$ cat src/rtl/renkon_layer_sched_if.sv
// Host configuration and renkon_ctrl handshake bundle for the multi-layer scheduler.
// The scheduler connects through the slave modport; the host/controller side uses master.
interface renkon_layer_sched_if #(
    parameter int LWIDTH   = 10,
    parameter int MEMSIZE  = 12,
    parameter int NETSIZE  = 11,
    parameter int MAXLAYER = 8,
    parameter int CWIDTH   = 16
);
    localparam int NLW  = $clog2(MAXLAYER + 1);
    localparam int IDXW = $clog2(MAXLAYER);

    logic               start;
    logic [NLW-1:0]     num_layers;
    logic               cfg_we;
    logic [IDXW-1:0]    cfg_layer;
    logic [4:0]         cfg_field;
    logic [CWIDTH-1:0]  cfg_wdata;
    logic               ack;

    logic               req;
    logic [LWIDTH-1:0]  qbits, total_out, total_in, img_height, img_width;
    logic [LWIDTH-1:0]  fea_height, fea_width, conv_kern, conv_strid, conv_pad;
    logic [LWIDTH-1:0]  pool_kern, pool_strid, pool_pad;
    logic               bias_en, relu_en, pool_en;
    logic [MEMSIZE-1:0] in_offset, out_offset;
    logic [NETSIZE-1:0] net_offset;
    logic               busy;
    logic               done;
    logic [IDXW-1:0]    layer_idx;
    logic [31:0]        cycle_cnt;
    logic               cfg_err;
    logic               proto_err;

    modport master (
        output start, num_layers, cfg_we, cfg_layer, cfg_field, cfg_wdata, ack,
        input  req, qbits, total_out, total_in, img_height, img_width,
               fea_height, fea_width, conv_kern, conv_strid, conv_pad,
               pool_kern, pool_strid, pool_pad, bias_en, relu_en, pool_en,
               in_offset, out_offset, net_offset, busy, done, layer_idx,
               cycle_cnt, cfg_err, proto_err
    );

    modport slave (
        input  start, num_layers, cfg_we, cfg_layer, cfg_field, cfg_wdata, ack,
        output req, qbits, total_out, total_in, img_height, img_width,
               fea_height, fea_width, conv_kern, conv_strid, conv_pad,
               pool_kern, pool_strid, pool_pad, bias_en, relu_en, pool_en,
               in_offset, out_offset, net_offset, busy, done, layer_idx,
               cycle_cnt, cfg_err, proto_err
    );
endinterface

$ cat src/rtl/renkon_layer_sched.sv
// Multi-layer sequencer: holds a descriptor table written by the host and walks
// renkon_ctrl through layers 0..num_layers-1 with a req/ack handshake per layer.
module renkon_layer_sched #(
    parameter int LWIDTH   = 10,
    parameter int MEMSIZE  = 12,
    parameter int NETSIZE  = 11,
    parameter int MAXLAYER = 8,
    parameter int CWIDTH   = 16
) (
    input  logic                clk,
    input  logic                xrst,
    renkon_layer_sched_if.slave bus
);
    localparam int NLW  = $clog2(MAXLAYER + 1);
    localparam int IDXW = $clog2(MAXLAYER);

    typedef struct packed {
        logic [LWIDTH-1:0]  qbits, total_out, total_in, img_height, img_width;
        logic [LWIDTH-1:0]  fea_height, fea_width, conv_kern, conv_strid, conv_pad;
        logic [LWIDTH-1:0]  pool_kern, pool_strid, pool_pad;
        logic               bias_en, relu_en, pool_en;
        logic [MEMSIZE-1:0] in_offset, out_offset;
        logic [NETSIZE-1:0] net_offset;
    } desc_t;

    typedef enum logic [2:0] {IDLE, LOAD, REQ, WAIT, FIN} state_t;

    state_t          state, next_state;
    desc_t           tbl [MAXLAYER];
    desc_t           cur;
    logic [IDXW-1:0] layer_idx;
    logic [NLW-1:0]  nl_latched;
    logic [NLW-1:0]  nl_sat;
    logic [31:0]     cycle_cnt;
    logic            cfg_err, proto_err;
    logic            busy_st, start_ok, last_layer;
    logic            unused_wdata;

    assign busy_st    = (state == LOAD) || (state == REQ) || (state == WAIT);
    assign start_ok   = (state == IDLE) && bus.start;
    assign nl_sat     = (bus.num_layers > NLW'(MAXLAYER)) ? NLW'(MAXLAYER) : bus.num_layers;
    assign last_layer = (NLW'(layer_idx) == nl_latched - NLW'(1));
    assign unused_wdata = ^bus.cfg_wdata[CWIDTH-1:MEMSIZE];

    // Descriptor table has no reset so its contents survive a mid-run reset.
    always_ff @(posedge clk) begin
        if (bus.cfg_we && !busy_st) begin
            case (bus.cfg_field)
                5'd0:  tbl[bus.cfg_layer].qbits      <= bus.cfg_wdata[LWIDTH-1:0];
                5'd1:  tbl[bus.cfg_layer].total_out  <= bus.cfg_wdata[LWIDTH-1:0];
                5'd2:  tbl[bus.cfg_layer].total_in   <= bus.cfg_wdata[LWIDTH-1:0];
                5'd3:  tbl[bus.cfg_layer].img_height <= bus.cfg_wdata[LWIDTH-1:0];
                5'd4:  tbl[bus.cfg_layer].img_width  <= bus.cfg_wdata[LWIDTH-1:0];
                5'd5:  tbl[bus.cfg_layer].fea_height <= bus.cfg_wdata[LWIDTH-1:0];
                5'd6:  tbl[bus.cfg_layer].fea_width  <= bus.cfg_wdata[LWIDTH-1:0];
                5'd7:  tbl[bus.cfg_layer].conv_kern  <= bus.cfg_wdata[LWIDTH-1:0];
                5'd8:  tbl[bus.cfg_layer].conv_strid <= bus.cfg_wdata[LWIDTH-1:0];
                5'd9:  tbl[bus.cfg_layer].conv_pad   <= bus.cfg_wdata[LWIDTH-1:0];
                5'd10: tbl[bus.cfg_layer].pool_kern  <= bus.cfg_wdata[LWIDTH-1:0];
                5'd11: tbl[bus.cfg_layer].pool_strid <= bus.cfg_wdata[LWIDTH-1:0];
                5'd12: tbl[bus.cfg_layer].pool_pad   <= bus.cfg_wdata[LWIDTH-1:0];
                5'd13: begin
                    tbl[bus.cfg_layer].bias_en <= bus.cfg_wdata[0];
                    tbl[bus.cfg_layer].relu_en <= bus.cfg_wdata[1];
                    tbl[bus.cfg_layer].pool_en <= bus.cfg_wdata[2];
                end
                5'd14: tbl[bus.cfg_layer].in_offset  <= bus.cfg_wdata[MEMSIZE-1:0];
                5'd15: tbl[bus.cfg_layer].out_offset <= bus.cfg_wdata[MEMSIZE-1:0];
                5'd16: tbl[bus.cfg_layer].net_offset <= bus.cfg_wdata[NETSIZE-1:0];
                default: ;
            endcase
        end
    end

    always_ff @(posedge clk or posedge xrst) begin
        if (xrst) state <= IDLE;
        else      state <= next_state;
    end

    always_comb begin
        next_state = state;
        case (state)
            IDLE: if (bus.start) next_state = (bus.num_layers == '0) ? FIN : LOAD;
            LOAD: next_state = REQ;
            REQ:  next_state = WAIT;
            WAIT: if (bus.ack) next_state = last_layer ? FIN : LOAD;
            FIN:  next_state = IDLE;
            default: next_state = IDLE;
        endcase
    end

    // Error flags clear on an accepted start, but a same-cycle violation still sets them.
    always_ff @(posedge clk or posedge xrst) begin
        if (xrst) begin
            cur        <= '0;
            layer_idx  <= '0;
            nl_latched <= '0;
            cycle_cnt  <= '0;
            cfg_err    <= 1'b0;
            proto_err  <= 1'b0;
        end else begin
            if (start_ok) begin
                layer_idx  <= '0;
                nl_latched <= nl_sat;
                cycle_cnt  <= '0;
                cfg_err    <= 1'b0;
                proto_err  <= 1'b0;
            end else begin
                if (busy_st) cycle_cnt <= cycle_cnt + 32'd1;
                if ((state == WAIT) && bus.ack && !last_layer) layer_idx <= layer_idx + IDXW'(1);
            end
            if (state == LOAD) cur <= tbl[layer_idx];
            if (bus.cfg_we && busy_st) cfg_err <= 1'b1;
            if (bus.ack && (state != WAIT)) proto_err <= 1'b1;
        end
    end

    assign bus.req        = (state == REQ);
    assign bus.done       = (state == FIN);
    assign bus.busy       = busy_st;
    assign bus.layer_idx  = layer_idx;
    assign bus.cycle_cnt  = cycle_cnt;
    assign bus.cfg_err    = cfg_err;
    assign bus.proto_err  = proto_err;
    assign bus.qbits      = cur.qbits;
    assign bus.total_out  = cur.total_out;
    assign bus.total_in   = cur.total_in;
    assign bus.img_height = cur.img_height;
    assign bus.img_width  = cur.img_width;
    assign bus.fea_height = cur.fea_height;
    assign bus.fea_width  = cur.fea_width;
    assign bus.conv_kern  = cur.conv_kern;
    assign bus.conv_strid = cur.conv_strid;
    assign bus.conv_pad   = cur.conv_pad;
    assign bus.pool_kern  = cur.pool_kern;
    assign bus.pool_strid = cur.pool_strid;
    assign bus.pool_pad   = cur.pool_pad;
    assign bus.bias_en    = cur.bias_en;
    assign bus.relu_en    = cur.relu_en;
    assign bus.pool_en    = cur.pool_en;
    assign bus.in_offset  = cur.in_offset;
    assign bus.out_offset = cur.out_offset;
    assign bus.net_offset = cur.net_offset;
endmodule

$ cat src/flat_wrapper.sv
// flat-port wrapper written by rule: the top's interface ports become plain ports
module renkon_layer_sched_flat 
#(
    parameter int LWIDTH   = 10,
    parameter int MEMSIZE  = 12,
    parameter int NETSIZE  = 11,
    parameter int MAXLAYER = 8,
    parameter int CWIDTH   = 16
)
  (clk, xrst, bus_start, bus_num_layers, bus_cfg_we, bus_cfg_layer, bus_cfg_field, bus_cfg_wdata, bus_ack, bus_req, bus_qbits, bus_total_out, bus_total_in, bus_img_height, bus_img_width, bus_fea_height, bus_fea_width, bus_conv_kern, bus_conv_strid, bus_conv_pad, bus_pool_kern, bus_pool_strid, bus_pool_pad, bus_bias_en, bus_relu_en, bus_pool_en, bus_in_offset, bus_out_offset, bus_net_offset, bus_busy, bus_done, bus_layer_idx, bus_cycle_cnt, bus_cfg_err, bus_proto_err);
  renkon_layer_sched_if #(.LWIDTH(LWIDTH), .MEMSIZE(MEMSIZE), .NETSIZE(NETSIZE), .MAXLAYER(MAXLAYER), .CWIDTH(CWIDTH)) bus_i ();
  input  logic clk;
  input  logic xrst;
  input wire logic [$bits(bus_i.start)-1:0] bus_start;
  input wire logic [$bits(bus_i.num_layers)-1:0] bus_num_layers;
  input wire logic [$bits(bus_i.cfg_we)-1:0] bus_cfg_we;
  input wire logic [$bits(bus_i.cfg_layer)-1:0] bus_cfg_layer;
  input wire logic [$bits(bus_i.cfg_field)-1:0] bus_cfg_field;
  input wire logic [$bits(bus_i.cfg_wdata)-1:0] bus_cfg_wdata;
  input wire logic [$bits(bus_i.ack)-1:0] bus_ack;
  output wire logic [$bits(bus_i.req)-1:0] bus_req;
  output wire logic [$bits(bus_i.qbits)-1:0] bus_qbits;
  output wire logic [$bits(bus_i.total_out)-1:0] bus_total_out;
  output wire logic [$bits(bus_i.total_in)-1:0] bus_total_in;
  output wire logic [$bits(bus_i.img_height)-1:0] bus_img_height;
  output wire logic [$bits(bus_i.img_width)-1:0] bus_img_width;
  output wire logic [$bits(bus_i.fea_height)-1:0] bus_fea_height;
  output wire logic [$bits(bus_i.fea_width)-1:0] bus_fea_width;
  output wire logic [$bits(bus_i.conv_kern)-1:0] bus_conv_kern;
  output wire logic [$bits(bus_i.conv_strid)-1:0] bus_conv_strid;
  output wire logic [$bits(bus_i.conv_pad)-1:0] bus_conv_pad;
  output wire logic [$bits(bus_i.pool_kern)-1:0] bus_pool_kern;
  output wire logic [$bits(bus_i.pool_strid)-1:0] bus_pool_strid;
  output wire logic [$bits(bus_i.pool_pad)-1:0] bus_pool_pad;
  output wire logic [$bits(bus_i.bias_en)-1:0] bus_bias_en;
  output wire logic [$bits(bus_i.relu_en)-1:0] bus_relu_en;
  output wire logic [$bits(bus_i.pool_en)-1:0] bus_pool_en;
  output wire logic [$bits(bus_i.in_offset)-1:0] bus_in_offset;
  output wire logic [$bits(bus_i.out_offset)-1:0] bus_out_offset;
  output wire logic [$bits(bus_i.net_offset)-1:0] bus_net_offset;
  output wire logic [$bits(bus_i.busy)-1:0] bus_busy;
  output wire logic [$bits(bus_i.done)-1:0] bus_done;
  output wire logic [$bits(bus_i.layer_idx)-1:0] bus_layer_idx;
  output wire logic [$bits(bus_i.cycle_cnt)-1:0] bus_cycle_cnt;
  output wire logic [$bits(bus_i.cfg_err)-1:0] bus_cfg_err;
  output wire logic [$bits(bus_i.proto_err)-1:0] bus_proto_err;
  assign bus_i.start = bus_start;
  assign bus_i.num_layers = bus_num_layers;
  assign bus_i.cfg_we = bus_cfg_we;
  assign bus_i.cfg_layer = bus_cfg_layer;
  assign bus_i.cfg_field = bus_cfg_field;
  assign bus_i.cfg_wdata = bus_cfg_wdata;
  assign bus_i.ack = bus_ack;
  assign bus_req = bus_i.req;
  assign bus_qbits = bus_i.qbits;
  assign bus_total_out = bus_i.total_out;
  assign bus_total_in = bus_i.total_in;
  assign bus_img_height = bus_i.img_height;
  assign bus_img_width = bus_i.img_width;
  assign bus_fea_height = bus_i.fea_height;
  assign bus_fea_width = bus_i.fea_width;
  assign bus_conv_kern = bus_i.conv_kern;
  assign bus_conv_strid = bus_i.conv_strid;
  assign bus_conv_pad = bus_i.conv_pad;
  assign bus_pool_kern = bus_i.pool_kern;
  assign bus_pool_strid = bus_i.pool_strid;
  assign bus_pool_pad = bus_i.pool_pad;
  assign bus_bias_en = bus_i.bias_en;
  assign bus_relu_en = bus_i.relu_en;
  assign bus_pool_en = bus_i.pool_en;
  assign bus_in_offset = bus_i.in_offset;
  assign bus_out_offset = bus_i.out_offset;
  assign bus_net_offset = bus_i.net_offset;
  assign bus_busy = bus_i.busy;
  assign bus_done = bus_i.done;
  assign bus_layer_idx = bus_i.layer_idx;
  assign bus_cycle_cnt = bus_i.cycle_cnt;
  assign bus_cfg_err = bus_i.cfg_err;
  assign bus_proto_err = bus_i.proto_err;
  renkon_layer_sched #(.LWIDTH(LWIDTH), .MEMSIZE(MEMSIZE), .NETSIZE(NETSIZE), .MAXLAYER(MAXLAYER), .CWIDTH(CWIDTH)) u_core (.clk(clk), .xrst(xrst), .bus(bus_i));
endmodule
$ cat config.mk
export PLATFORM = ihp-sg13g2
export DESIGN_NAME = renkon_layer_sched_flat
export DESIGN_NICKNAME = d
export VERILOG_FILES = /design/src/rtl/renkon_layer_sched_if.sv /design/src/rtl/renkon_layer_sched.sv /design/src/flat_wrapper.sv
export SDC_FILE = /design/constraint.sdc
export NUM_CORES = 2
export LEC_CHECK = 0
export BUFFER_PORTS_ARGS = -buffer_cell sg13g2_buf_4
export CAP_MARGIN = 5
export CORE_AREA = 20 20 550 1081
export CTS_BUF_LIST = sg13g2_buf_4 sg13g2_buf_8 sg13g2_buf_16
export DETAILED_ROUTE_END_ITERATION = 7
export DIE_AREA = 0 0 570 1101
export PLACE_DENSITY = 0.4
export SKIP_CTS_REPAIR_TIMING = 1
export SLEW_MARGIN = 25
export SYNTH_ARGS = -nofsm -noshare
export SYNTH_HDL_FRONTEND = slang
export SYNTH_SLANG_ARGS = --single-unit
$ cat constraint.sdc
create_clock -name clk -period 6.4 [get_ports clk]
set_clock_uncertainty 0.05 [all_clocks]
set_input_delay 1.28 -clock clk [delete_from_list [all_inputs] [get_ports clk]]
set_output_delay 1.28 -clock clk [all_outputs]
set_load 0.02 [all_outputs]
# ---- Yosys cells after proc, flatten, opt, wreduce, memory -nomap -nowiden
# Memories as Yosys holds them, arrays and structs flattened. A register that Yosys moved wholly into a read port is not among the register bits.
# Cells that the tools add are included.
dict set report totals {
  ff_bits 44
  mem_bits_rw 1344
  in_bits 33
  word_cells 117
  mem_count 1
}
# name depth word_bits rd rd_ports_with_merged_regs wr line_no
set memory_table {}
lappend memory_table {u_core.tbl 8 168 1 1 1 renkon_layer_sched.sv:29} ;# desc_t tbl [MAXLAYER];
dict set report op_classes {
  n_addsub 3
  magnitude_cmp 1
  eq_ne 24
  n_mux 64
  reduce_logical 18
}
# op n
set ops {}
lappend ops {{32-bit two-way mux} 2}
lappend ops {{1-bit two-way mux} 54}
lappend ops {{5-bit by 4-bit == test with 1-bit output (second input constant)} 8}
lappend ops {{32-bit by 1-bit adder with 32-bit output (second input constant)} 1}
lappend ops {{5-bit by 3-bit == test with 1-bit output (second input constant)} 4}
lappend ops {{3-bit two-way mux} 6}
lappend ops {{3-bit one-hot mux with 4 select lines} 1}
lappend ops {{5-bit by 2-bit == test with 1-bit output (second input constant)} 2}
lappend ops {{2-bit nonzero test} 4}
lappend ops {{3-bit by 2-bit == test with 1-bit output (second input constant)} 2}
lappend ops {{1-bit logical AND} 6}
lappend ops {{5-bit by 1-bit == test with 1-bit output (second input constant)} 1}
lappend ops {{5-bit == test (second input constant)} 1}
lappend ops {{5-bit zero test} 1}
lappend ops {{3-bit by 4-bit == test with 1-bit output} 1}
lappend ops {{4-bit > comparator (second input constant)} 1}
lappend ops {{4-bit zero test} 1}
lappend ops {{4-bit two-way mux} 1}
lappend ops {{2-bit != test (second input constant)} 2}
lappend ops {{4-bit by 1-bit subtractor with 4-bit output (second input constant)} 1}
lappend ops {{3-bit by 1-bit adder with 3-bit output (second input constant)} 1}
lappend ops {{3-bit by 1-bit == test with 1-bit output (second input constant)} 1}
lappend ops {{3-bit == test (second input constant)} 1}
lappend ops {{3-bit zero test} 1}
lappend ops {{other kinds (4)} 6}

# ---- Logic depth before layout (Yosys ltp)
dict set report logic_depth {
  word_depth 7
  depth_mapped 11
}

# ---- Worst setup path after synthesis
# No wires, ideal clock.
dict set report synth_timing {
  path_type {input -> register}
  from {in bus_cfg_layer[2]}
  to {mem u_core.tbl[4][128] in the netlist's numbering}
  arrival_ps 2229
  t_required_ps 6228
  slack_ps 3999
  stages 10
  cell_sequence {buf_8 > nor2b_2 > and2_1 > buf_1 > nand3_1 > buf_4 > buf_8 > nor2_1 > buf_4 > mux2_1}
}
# item line_no
set synth_rtl {}
lappend synth_rtl {{from (decl)} flat_wrapper.sv:17} ;# input wire logic [$bits(bus_i.cfg_layer)-1:0] bus_cfg_layer;
lappend synth_rtl {{to (decl)} renkon_layer_sched.sv:29}
# Straight into the memory's write port.

# ---- Worst setup path after layout
dict set report layout_timing {
  from {in bus_cfg_we}
  to {mem u_core.tbl[7][134] in the netlist's numbering}
}
dict set report layout_between {
  elab_chain_cells 3
}
# item line_no
set layout_rtl {}
lappend layout_rtl {{from (decl)} flat_wrapper.sv:16} ;# input wire logic [$bits(bus_i.cfg_we)-1:0] bus_cfg_we;
lappend layout_rtl {{1-bit logical AND} renkon_layer_sched.sv:47} ;# if (bus.cfg_we && !busy_st) begin
lappend layout_rtl {{1-bit two-way mux} renkon_layer_sched.sv:47}
lappend layout_rtl {{1-bit two-way mux (implied by the code)} renkon_layer_sched.sv:52} ;# 5'd3: tbl[bus.cfg_layer].img_height <= bus.cfg_wdata[LWIDTH-1:0];
# No other way between the ends.

==> run_results.csv <==
group,metric,value,unit
critical_path,cp_max_fo,8,
drt,drt_iter0_drc,1420,
critical_path,r2r_cells,8,
run_status,status,"completed",
logic_synthesis,ys.flop_type,"dfrbpq_1",
logic_synthesis,yosys-top-cells-area,"dfrbpq_1 (59%), mux2_1 (19%), mux4_1 (10%), a21oi_1 (2.4%), buf_1 (1.7%)",
timing,slew_headroom,59.9,%
logic_synthesis,synth_cell_type_count,37,
floorplan,taps,0,
drt,wl_metal3,130000,um
clocking,clkTransAtPathRegs,0.02,ns
power_and_ir_drop,peakVddDrop,0.00298,V
clocking,clk_latency,0.43,ns
drt,wl,298000,um
logic_synthesis,synth.most_common_cell,"dfrbpq_1",
drt,drc,0,
critical_path,endpoint,"u_core.tbl[7][134]$_DFFE_PP_",
critical_path,arrival,3.93,ns
timing,worstMarginPinSlew,1.01,ns
floorplan,die_area,628000,sq um
critical_path,rr_endpoint,"u_core.tbl[7][134]$_DFFE_PP_",
hold_path,hold_depth,2,
global_routing,grt_overflow,0,
logic_synthesis,seq_area_frac_synth,59.4,%
drt,avgRoutedWirePerCell,44.2,um
power_and_ir_drop,p_sw_share,21.2,%
job,cap_viol_max_count,0,
clocking,clk_path_buf_depth,4,
timing,holdWs,0.254,ns
placed_design,hpwl,227000,um
final_layout,drive_gt1_share,8.50,%
global_routing,antenna_found_initial,3,
global_routing,grt_max_degree,9,
clocking,cts.sink_count,1556,
logic_synthesis,yosys-top-cells-count,"dfrbpq_1 (1556), mux2_1 (1353), a21oi_1 (342), mux4_1 (336), buf_1 (297)",
global_routing,grtUsageTotal,6.03,%
placed_design,port_buffers,236,
critical_path,critical_path.startpoint,"bus_cfg_we",
clocking,root_buffer,"buf_16",
logic_synthesis,ys_warn_count,1,
power_and_ir_drop,powerDensity,193,nW/um^2
critical_path,regToRegSetupSlack,3.26,ns
timing,layout_worst_path_cycle_share,57.6,%
critical_path,r2r-start,"u_core.state[1]$_DFFE_PP0P_",
drt,wl_metal2,166000,um
floorplan,dieHeight,1100,um
final_layout,final_cells,6748,
floorplan,std_cell_rows,279,
logic_synthesis,synth_top_cell_by_area,"dfrbpq_1",
power_and_ir_drop,intPower,0.0230,W
final_layout,syn2layout_area_growth,18.3,%
power_and_ir_drop,clockPowerShare,29.8,%
timing,setup_viol,0,
power_and_ir_drop,p_comb_share,19.7,%
critical_path,cp.required,6.64,ns
placed_design,place_inst,6499,
drt,avgViaCountPerCell,6.02,
critical_path,start_kind,"primary input",
clocking,cts-htree-levels,5,
drt,vias,40600,
global_routing,grt_pass1_vias,46200,
timing,layout_min_cycle_time,3.68,ns
timing,finalSetupTns,0,ns
placed_design,routabilityCongestion,0.561,
global_routing,metal2_usage,15.0,%
drt,detail-route-antenna-nets,0,
logic_synthesis,synth.cell_area,128000,sq um
global_routing,use_metal4,0,%
floorplan,io_pins,241,
power_and_ir_drop,switchingPower,0.00621,W
clocking,cts_tree,"built",
timing,max_freq,271,MHz
critical_path,criticalPathCategory,"primary input to flip-flop",
floorplan,start_util,23.0,%
drt,drtPass1Iterations,4,
floorplan,core_area,558000,sq um
global_routing,top_usage_layer,"Metal2",
timing,rsz0062_at_grt,"false",
hold_path,hp-class,"flip-flop to flip-flop",
drt,wl_metal4,1390,um
timing,final_hold_viol_count,0,
floorplan,die_width,570,um
clocking,numCtsBuffers,236,
logic_synthesis,synthCells,4821,
power_and_ir_drop,seqPwrFrac,50.5,%
logic_synthesis,synth_seq_cells,1556,
final_layout,final_nets,6770,
timing,drv_fanout,0,
logic_synthesis,avgSynthCellArea,26.6,sq um
global_routing,grt_pass1_wl,421000,um
global_routing,gr-usage-metal3,9.60,%
power_and_ir_drop,power_leakage,26300,nW
timing,finalMaxSlewViolations,0,
critical_path,critPathCaptureType,"flip-flop",
logic_synthesis,synth_top_area_share,59.4,%
final_layout,nFillCells,36400,
-- cell usage in the layout (no fill, tap or decap), types with 2 or more instances in the layout --
cell       synthesis  layout
a21oi_1          342     342
nand2_1           31      31
nand3_1           26      26
and4_1             5       5
nor4_2             3       3
and2_1           178     178
nor3_1             4       4
buf_4             98     237
a22oi_1            3       3
dfrbpq_1        1556    1556
tiehi              1    1344
nor2_1           267     267
or3_1              5       5
inv_2              2       2
nor2b_1           10      10
mux4_1           336     336
buf_1            297     618
buf_2             88       7
xnor2_1            5       5
nand2b_1           7       7
antennanp          0       3
nor2b_2            5       5
mux2_1          1353    1353
a221oi_1           2       2
inv_1             17      17
nor2_2            70      70
and3_1             3       3
o21ai_1           15      15
xor2_1            16      16
buf_16             0     245
nand4_1           21      21
nor4_1             3       3
nand3b_1           3       3
-- cell families after synthesis --
group                     Yosys count  share of synthesized area, %
other                               1                       0.00565
AOI/OAI and AO/OA                 364                          2.59
muxes                            1689                          29.1
buffers and inverters             546                          4.30
xor gates and xnor gates           21                         0.238
DFF                              1556                          59.4
and+or+nand+nor                   644                          4.37
-- power by group through the flow --
| stage | clock, W | combinational, W | sequential, W |
|---|---|---|---|
| after global placement | 0 | 0.00590 | 0.0149 |
| after floorplan | 0 | 0.00363 | 0.0151 |
| after CTS | 0.00886 | 0.00593 | 0.0148 |
| after detailed placement | 0 | 0.00591 | 0.0149 |
| final | 0.00872 | 0.00578 | 0.0148 |
| after global routing | 0.00923 | 0.00624 | 0.0149 |
-- metrics by stage --
step           total power, W  cell area (sq um)  util (%)  setup slack, ns
2_1_floorplan          0.0187             138000         -             1.27
3_3_place_gp           0.0208             141000      25.2             2.04
3_5_place_dp           0.0208             141000      25.2             2.01
4_1_cts                0.0296             152000      27.2             2.69
5_1_grt                0.0303             152000      27.2             2.50
6_report               0.0293             152000      27.2             2.72
-- metal layers --
layer,vias to the layer above,share of wire [%]
Metal5,-,0.00034
Metal4,2,0.47
Metal3,180,44
Metal2,19100,56
Metal1,21400,-
-- how the worst min path moves through the flow --
stage	startpoint	to	slack, ns
after floorplan	u_core.nl_latched[1]$_DFFE_PP0P_	u_core.nl_latched[1]$_DFFE_PP0P_	0.23
after global placement	u_core.bus.pool_pad[9]$_DFFE_PP0P_	u_core.bus.pool_pad[9]$_DFFE_PP0P_	0.25
after detailed placement	u_core.nl_latched[0]$_DFFE_PP0P_	u_core.nl_latched[0]$_DFFE_PP0P_	0.25
after CTS	u_core.bus.cfg_err$_DFFE_PP0P_	u_core.bus.cfg_err$_DFFE_PP0P_	0.26
after global routing	u_core.bus.total_out[7]$_DFFE_PP0P_	u_core.bus.total_out[7]$_DFFE_PP0P_	0.27
final	u_core.bus.fea_height[4]$_DFFE_PP0P_	u_core.bus.fea_height[4]$_DFFE_PP0P_	0.25
-- critical path, stage by stage --
cell	delay [ns]
buf_4	0.07
inv_1	0.04
a21oi_2	0.24
buf_1	0.24
nand3b_1	0.83
buf_1	0.35
nor2_1	0.36
buf_1	0.30
mux2_1	0.21
-- registers in the layout (all words and copies together) (netlist names), 10 cells and up --
| signal | count |
|---|---|
| u_core.bus.pool_kern | 10 |
| u_core.bus.out_offset | 12 |
| u_core.bus.fea_height | 10 |
| u_core.bus.conv_strid | 10 |
| u_core.bus.fea_width | 10 |
| u_core.tbl | 1344 |
| u_core.bus.img_height | 10 |
| u_core.bus.net_offset | 11 |
| u_core.bus.in_offset | 12 |
| u_core.bus.conv_pad | 10 |
| u_core.bus.pool_pad | 10 |
| u_core.bus.total_in | 10 |
| u_core.bus.total_out | 10 |
| u_core.bus.qbits | 10 |
| u_core.bus.img_width | 10 |
| u_core.bus.cycle_cnt | 32 |
| u_core.bus.conv_kern | 10 |
| u_core.bus.pool_strid | 10 |
-- area by class of cell --
cell class / count / area, sq um / share of cell area (%)
clock inverters: 1 / 10.9 / 0.00717
clock buffers: 245 / 11100 / 7.32
diodes: 3 / 16.3 / 0.0108
flip-flops and latches: 1556 / 76200 / 50.2
tie cells: 1344 / 9750 / 6.43
multi-input cells: 2718 / 46600 / 30.7
inverters: 19 / 107 / 0.0705
repair buffers: 862 / 7990 / 5.26
No activity file was read; power rests on OpenSTA's default activity.
